$ cat src/rtl/dp_seq.sv
// dp_seq: streaming signed dot-product sequencer.
// Accepts cfg_len operand pairs, issues nonzero pairs to an external
// two-stage multiplier, accumulates the returned truncated products and
// presents the wrapped DW_ACC-bit sum through a valid/ready result port.
module dp_seq #(
  parameter int unsigned DW_DATA = 8,
  parameter int unsigned DW_ACC  = 24,
  parameter int unsigned DW_LEN  = 8
) (
  input  logic                      clk,
  input  logic                      reset,
  input  logic                      start,
  input  logic [DW_LEN-1:0]         cfg_len,
  input  logic                      s_valid,
  output logic                      s_ready,
  input  logic signed [DW_DATA-1:0] s_a,
  input  logic signed [DW_DATA-1:0] s_b,
  output logic                      mul_enable,
  output logic [1:0]                mul_valid,
  output logic signed [DW_DATA-1:0] mul_a,
  output logic signed [DW_DATA-1:0] mul_b,
  input  logic signed [DW_DATA-1:0] mul_out,
  output logic                      out_valid,
  input  logic                      out_ready,
  output logic signed [DW_ACC-1:0]  out_data,
  output logic                      busy
);

  typedef enum logic [1:0] {StIdle, StRun, StDrain, StDone} state_e;

  state_e                    state_q;
  logic [DW_LEN-1:0]         count_q;
  logic [DW_LEN-1:0]         len_q;
  logic signed [DW_ACC-1:0]  acc_q;
  logic                      vld_d1_q;
  logic                      vld_d2_q;

  logic                      accept;
  logic                      nonzero;
  logic                      issue;
  logic [DW_LEN-1:0]         count_inc;
  logic signed [DW_ACC-1:0]  prod_ext;

  assign count_inc = count_q + {{(DW_LEN-1){1'b0}}, 1'b1};
  assign prod_ext  = {{(DW_ACC-DW_DATA){mul_out[DW_DATA-1]}}, mul_out};

  // Handshake, zero-skip issue and state-decoded outputs; reset blanks them in-cycle.
  always_comb begin
    s_ready    = !reset && (state_q == StRun) && (count_q < len_q);
    accept     = s_valid && s_ready;
    nonzero    = (s_a != '0) && (s_b != '0);
    issue      = accept && nonzero;
    mul_valid  = issue ? 2'b11 : 2'b00;
    mul_a      = issue ? s_a : '0;
    mul_b      = issue ? s_b : '0;
    mul_enable = !reset && ((state_q == StRun) || (state_q == StDrain));
    busy       = !reset && (state_q != StIdle);
    out_valid  = !reset && (state_q == StDone);
    out_data   = out_valid ? acc_q : '0;
  end

  // Sequencer FSM, issue-tag pipeline and accumulator.
  always_ff @(posedge clk) begin
    if (reset) begin
      state_q  <= StIdle;
      count_q  <= '0;
      len_q    <= '0;
      acc_q    <= '0;
      vld_d1_q <= 1'b0;
      vld_d2_q <= 1'b0;
    end else begin
      // Tags follow the multiplier pipeline, so they only advance when it does.
      if (mul_enable) begin
        vld_d1_q <= issue;
        vld_d2_q <= vld_d1_q;
      end
      // vld_d2 marks mul_out as holding the product issued two cycles earlier.
      if (vld_d2_q) begin
        acc_q <= acc_q + prod_ext;
      end
      unique case (state_q)
        StIdle: begin
          if (start) begin
            len_q   <= cfg_len;
            count_q <= '0;
            acc_q   <= '0;
            state_q <= (cfg_len == '0) ? StDone : StRun;
          end
        end
        StRun: begin
          if (accept) begin
            count_q <= count_inc;
            if (count_inc == len_q) begin
              state_q <= StDrain;
            end
          end
        end
        StDrain: begin
          // With vld_d1 clear the last pending product lands on this edge.
          if (!vld_d1_q) begin
            state_q <= StDone;
          end
        end
        StDone: begin
          if (out_ready) begin
            state_q <= StIdle;
          end
        end
        default: state_q <= StIdle;
      endcase
    end
  end

endmodule

$ cat config.mk
export PLATFORM = asap7
export DESIGN_NAME = dp_seq
export DESIGN_NICKNAME = d
export VERILOG_FILES = /design/src/rtl/dp_seq.sv
export SDC_FILE = /design/constraint.sdc
export NUM_CORES = 1
export LEC_CHECK = 0
export BUFFER_PORTS_ARGS = -buffer_cell BUFx4_ASAP7_75t_R
export CORE_MARGIN = 0.5
export CORE_UTILIZATION = 60
export CORNER = TC
export CTS_CLUSTER_DIAMETER = 25
export DETAILED_ROUTE_END_ITERATION = 6
export PLACE_DENSITY = 0.91
export SYNTH_ARGS = -nofsm -noshare
export SYNTH_HDL_FRONTEND = slang
export SYNTH_SLANG_ARGS = --single-unit
$ cat constraint.sdc
# times in ps, capacitances in fF
create_clock -name clk -period 1170 [get_ports clk]
set_input_delay 234 -clock clk [delete_from_list [all_inputs] [get_ports clk]]
set_output_delay 234 -clock clk [all_outputs]
set_load 2 [all_outputs]
==> results.json, run 1 <==
{
  "status": "completed",
  "dieArea_um2": 119,
  "ios": 83,
  "ys_types": 47,
  "wl_per_cell_um": 1.82,
  "end_kind": "output port",
  "maxCapViolCount": 0,
  "p_leak_nw": 68.4,
  "finalMaxSlewViolations": 0,
  "setup_viol": 0,
  "synth_adder_area_share_pct": 1.68,
  "ys.flop_type": "DFFHQNx1",
  "dpl.hpwl_um": 863,
  "cts_tree": "done",
  "reg2reg_depth": 12,
  "synth-simple-area-share_pct": 37.6,
  "h-tree-depth": 2,
  "synth_compound_area_share_pct": 21.8,
  "cp.required_ps": 936,
  "hold_viol": 0,
  "cp_max_fo": 18,
  "setup_tns_ps": 0,
  "syn_to_final_growth_pct": 14.2,
  "placed_cells": 623,
  "clock_sinks": 44,
  "min_path_type": "reg2reg",
  "worst_slew_pin_slew_ps": 184,
  "r2r_setup_slack_ps": 736,
  "startpoint_type": "primary input",
  "synth_comb_area_leader": "simple AND/OR/NAND/NOR gates",
  "clock_skew_ps": 6.93,
  "synthArstFlopShare_pct": 0,
  "yosysWarnings": 1,
  "worst_hold_path.num_cells": 2,
  "synth_nets": 544,
  "ys_seq_elements": 44,
  "r2r-start": "acc_q[0]",
  "synth_xor_area_share_pct": 8.20,
  "final-seq-area_um2": 12.8,
  "power_density_mw_per_mm2": 2360,
  "period_share_pct": 67.4,
  "vias": 4614,
  "cts_setup_buffers": 0,
  "fmax_ghz": 1.27,
  "crit_type": "in2out",
  "avgSynthCellArea_um2": 0.116,
  "synth_cells": 506,
  "dieWidth_um": 10.9,
  "clockRootBuffer": "BUFx2",
  "worstPathArrival_ps": 554,
  "grt_pass1_wl_mm": 1.89,
  "multi_input_area_um2": 40.8,
  "gp_congestion": 0.586,
  "clkTransAtPathRegs_ps": 45,
  "coreArea_um2": 95.5,
  "die_y_um": 10.9,
  "grt.overflow.total": 0,
  "timing.rr.end": "acc_q[16]",
  "netlist_area_um2": 58.9,
  "drt_iter0_drc": 117,
  "first_pass_iters": 4,
  "drt_wl_total_mm": 1.15,
  "nets": 596,
  "fillers": 479,
  "min_period_ps": 788,
  "ir_worst_vdd_mv": 1.26,
  "cpPeakStageDelay_ps": 62,
  "rows": 36,
  "initial_core_util_pct": 61.6,
  "grt_start_max_net_pins": 40,
  "critPathSlowestCell": "OA211x2",
  "slew_headroom_pct": 42.6,
  "viasPerCell": 7.31,
  "clockBufferDepth": 2,
  "cts-resized-gates": 0,
  "final_antenna_net_count": 0,
  "hold_end": "acc_q[23]",
  "cp-startpoint": "reset",
  "drive_gt1_share_pct": 44.9,
  "clock_latency_ps": 59,
  "ys_seq_area_share_pct": 21.8,
  "io_buffers": 82,
  "antenna_cells": 0,
  "finalNonFillerCells": 631,
  "cp_cell_sequence": "BUFx4 -> INVx1 -> OA211x2 -> OA211x2 -> OA21x2 -> OA21x2 -> AND2x4 -> BUFx4",
  "grt.total_usage_pct": 11.7,
  "cts_hold_buf": 0,
  "route.detailed.drc": 0,
  "numCtsBuffers": 5,
  "hold_path_startpoint": "acc_q[23]",
  "first_global_vias": 4371,
  "rsz0062_at_grt": "no",
  "holdWs_ps": 71.9
}
[cells in the final DEF, fill, tap and decap left out, types with 6 or more instances in the layout]
cell type,n
INVx1,40
NAND2x1,26
XNOR2x2,27
OA21x2,26
AND2x4,9
DFFHQNx1,44
MAJx2,6
BUFx4,82
OR2x2,19
NOR2x1,38
AND4x1,8
AO21x1,19
OAI21x1,17
AOI21x1,6
OR4x1,13
AND3x1,33
OR3x1,31
AND2x2,35
OA211x2,19
[how the worst max path moves through the flow]
| stage | slack [ps] | endpoint |
|---|---|---|
| global placement | 393 | mul_b[0] |
| global route | 375 | mul_b[0] |
| floorplan | 452 | mul_valid[0] |
| CTS | 388 | mul_b[2] |
| finish | 382 | mul_b[4] |
| detailed placement | 388 | mul_b[0] |
[through the flow]
step | instance area, um^2 | utilization (%) | worst slack (ps) | total power, mW
after floorplan | 58.9 | - | 452 | 0.120
after global placement | 66.2 | 69.3 | 393 | 0.128
after detailed placement | 66.2 | 69.3 | 388 | 0.129
after CTS | 67.2 | 70.4 | 388 | 0.158
after global routing | 67.2 | 70.4 | 375 | 0.163
final | 67.2 | 70.4 | 382 | 0.159
[synthesized netlist by cell type, types with 13 or more instances]
cell | number | area, um^2
OR4x1 | 13 | 1.33
AO21x1 | 19 | 1.66
OAI21x1 | 17 | 1.98
BUFx2 | 31 | 2.26
AND3x1 | 33 | 2.89
AND2x2 | 35 | 3.06
OR3x1 | 31 | 2.71
NAND2x1 | 26 | 2.27
INVx1 | 40 | 1.75
DFFHQNx1 | 44 | 12.8
XNOR2x2 | 27 | 4.33
OR2x2 | 19 | 1.66
OA21x2 | 26 | 2.65
NOR2x1 | 38 | 3.32
OA211x2 | 19 | 2.22
[layout make-up]
class,instances,area share (%)
clock buffer,6,1.19
clock inverter,2,0.282
timing repair buffer,84,12.7
inverter,43,2.89
tap,72,3.12
sequential,44,19.1
multi-input combinational,380,60.7
[layer usage]
layer | track usage (%) | vias up | routed length [um]
M3 | 23.9 | 291 | 567
M6 | 0 | 0 | 0
M1 | - | 1850 | -
M4 | 2.91 | 44 | 115
M5 | 2.43 | 0 | 30
M2 | 27.2 | 2429 | 433
M7 | 0 | - | 0
[registers in the layout, indices dropped and copies added (netlist names)]
signal and count:
acc_q 24, vld_d1_q 1, vld_d2_q 1, count_q 8, state_q 2, len_q 8
[critical path, delay by kind of cell]
| family | cells | cell delay, ps |
|---|---|---|
| AOI/OAI and AO/OA | 4 | 186 |
| buffers and inverters | 3 | 98 |
| and+or+nand+nor | 1 | 29 |
[kinds of logic (layout without fill, tap and decap cells)]
group / count (synthesis) / count (layout)
and+or+nand+nor: 232 / 232
AOI/OAI and AO/OA: 111 / 111
buffers and inverters: 82 / 135
DFF: 44 / 44
xor gates and xnor gates: 30 / 30
adders and majority gates: 7 / 7
[power by group]
part | switching, mW | total (mW) | internal [mW] | leakage (nW)
clock | 0.0171 | 0.0310 | 0.0138 | 1.29
sequential | 0.00737 | 0.0587 | 0.0513 | 9.73
combinational | 0.0324 | 0.0692 | 0.0367 | 57.4
total | 0.0569 | 0.159 | 0.102 | 68.4
Power figures use the tool's default switching activity.
==> inputs of run 2 (changes only) <==
Settings changed: CORE_UTILIZATION 60 to 52, PLACE_DENSITY 0.91 to 0.84.
Clock period 1170 ps to 685 ps, I/O delays scaled along.
==> run 2 against run 1 <==
Largest cell class unchanged. Utilization decreased by 10 points. Critical path type is now reg2out. Routed wire length grew 2.5%. Critical endpoint is now mul_b[5]. Final cell count grew 0.95%.
==> results.json, run 2 (same netlist as run 1, synthesis figures left out) <==
{
  "final_antenna_net_count": 0,
  "wl_per_cell_um": 1.84,
  "clock_skew_ps": 5.34,
  "grt_pass1_wl_mm": 1.93,
  "top_regs": "acc_q: 24 flops, count_q: 8 flops, len_q: 8 flops",
  "drt_wl_total_mm": 1.18,
  "fmax_ghz": 1.75,
  "clock_latency_ps": 58,
  "worstPathArrival_ps": 436,
  "clockBufferDepth": 2,
  "crit_type": "reg2out",
  "swShare_pct": 37.2,
  "wl_m3_um": 551,
  "vias": 4666,
  "status": "completed",
  "m2_length_um": 477,
  "end_kind": "output port",
  "first_global_vias": 4356,
  "cp_max_fo": 11,
  "min_period_ps": 573,
  "fin_util_pct": 60.1,
  "hold_path_startpoint": "acc_q[23]",
  "first_pass_iters": 4,
  "wl_m4_um": 109,
  "nets": 597,
  "switchingPower_mw": 0.0943,
  "drt_iter0_drc": 175,
  "route.detailed.drc": 0,
  "die_y_um": 11.6,
  "worst_hold_path.num_cells": 2,
  "hold_end": "acc_q[23]",
  "clkTransAtPathRegs_ps": 43,
  "final_common_cell": "BUFx4",
  "fillers": 576,
  "top_register": "acc_q",
  "period_share_pct": 83.6,
  "dieWidth_um": 11.6,
  "cts_tree": "done",
  "r2r-start": "acc_q[0]",
  "cts-resized-gates": 0,
  "p_leak_nw": 67.7,
  "worst_path_most_repeated_cell": "OA211x2",
  "slew_headroom_pct": 39.7,
  "p_clk_share_pct": 13.8,
  "worst_slew_pin_slew_ps": 193,
  "setup_tns_ps": 0,
  "p_int_mw": 0.159,
  "largest_register_ffs": 24,
  "viasPerCell": 7.32,
  "reg2reg_depth": 12,
  "ir_worst_vdd_mv": 1.63,
  "grt.total_usage_pct": 10.7,
  "pwr-share-comb_pct": 46.6,
  "seq_power_share_pct": 39.5,
  "power_density_mw_per_mm2": 3780,
  "startpoint_type": "flip-flop",
  "holdWs_ps": 72.1,
  "io_buffers": 82,
  "cts_hold_buf": 0,
  "rsz0062_at_grt": "no",
  "cpPeakStageDelay_ps": 86,
  "dpl.hpwl_um": 887,
  "dieArea_um2": 135,
  "h-tree-depth": 2,
  "ios": 83,
  "drive_gt1_share_pct": 44.9,
  "hold_viol": 0,
  "finalMaxSlewViolations": 0,
  "clock_sinks": 44,
  "setup_viol": 0,
  "critPathSlowestCell": "DFFHQNx1",
  "r2r_setup_slack_ps": 254,
  "min_path_type": "reg2reg",
  "p_total_mw": 0.254,
  "coreArea_um2": 111,
  "antenna_cells": 0,
  "syn_to_final_growth_pct": 13.8,
  "clockRootBuffer": "BUFx2",
  "grt_start_max_net_pins": 40,
  "cts_setup_buffers": 0,
  "timing.rr.end": "acc_q[16]",
  "gp_congestion": 0.573,
  "initial_core_util_pct": 52.8,
  "rows": 39,
  "numCtsBuffers": 5,
  "final_cell_mix": "BUFx4 (82), DFFHQNx1 (44), INVx1 (40)",
  "cp_cell_sequence": "OA211x2 -> OA22x2 -> OA211x2 -> OA211x2 -> OA21x2 -> OA21x2 -> AND2x4 -> BUFx4",
  "maxCapViolCount": 0,
  "grt.overflow.total": 0,
  "cp.required_ps": 548
}
## run 2: cell types whose count changed in the layout (fill, tap and decap cells not counted)
| cell | delta |
|---|---|
| BUFx24 | -1 |
| BUFx3 | +1 |
| INVx3 | +1 |
| INVx6 | -1 |
## run 2: worst max path at each step
stage / startpoint / end / slack (ps) / cells past startpoint
floorplan: reset / mul_valid[0] / 161 / 9
global placement: reset / mul_b[3] / 154 / 8
detailed placement: reset / mul_b[1] / 151 / 8
CTS: count_q[0] / mul_b[1] / 115 / 8
global route: count_q[0] / mul_b[5] / 99 / 8
finish: count_q[0] / mul_b[5] / 112 / 8
## run 2: critical path, delay by kind of cell (launching register included)
| kind | cells | cell delay (ps) |
|---|---|---|
| and+or+nand+nor | 1 | 29 |
| buffers and inverters | 1 | 26 |
| AOI/OAI and AO/OA | 6 | 233 |
| DFF | 1 | 86 |
## run 2: stage by stage
stage / cells / area [um^2] / worst slack, ps
finish: 637 / 67.0 / 112
global route: 637 / 67.0 / 99.1
CTS: 637 / 67.0 / 115
detailed placement: 630 / 66.5 / 151
global placement: 630 / 66.5 / 154
floorplan: 506 / 58.9 / 161
## run 2: area by class of cell
| cell class | count | area [um^2] | area share [%] |
|---|---|---|---|
| multi-input cells | 380 | 40.8 | 60.9 |
| flip-flops and latches | 44 | 12.8 | 19.2 |
| repair buffers | 85 | 8.63 | 12.9 |
| well taps | 78 | 2.27 | 3.39 |
| inverters | 43 | 1.94 | 2.89 |
| clock buffers | 5 | 0.365 | 0.544 |
| clock inverters | 2 | 0.146 | 0.218 |
## run 2: per-layer routing
layer / part of all wire (%) / global-route usage [%] / vias to the layer above
M1: - / - / 1851
M2: 41 / 25.6 / 2503
M3: 47 / 20.7 / 256
M4: 9.3 / 3.05 / 56
M5: 3.1 / 2.84 / 0
M6: 0 / 0 / 0
M7: 0 / 0 / -
## run 2: power groups by stage
stage	registers, mW	logic [mW]	clock network (mW)
after global routing	0.101	0.123	0.0378
after floorplan	0.0970	0.108	0
after detailed placement	0.104	0.118	0
after CTS	0.100	0.118	0.0354
after global placement	0.104	0.116	0
final	0.100	0.118	0.0351
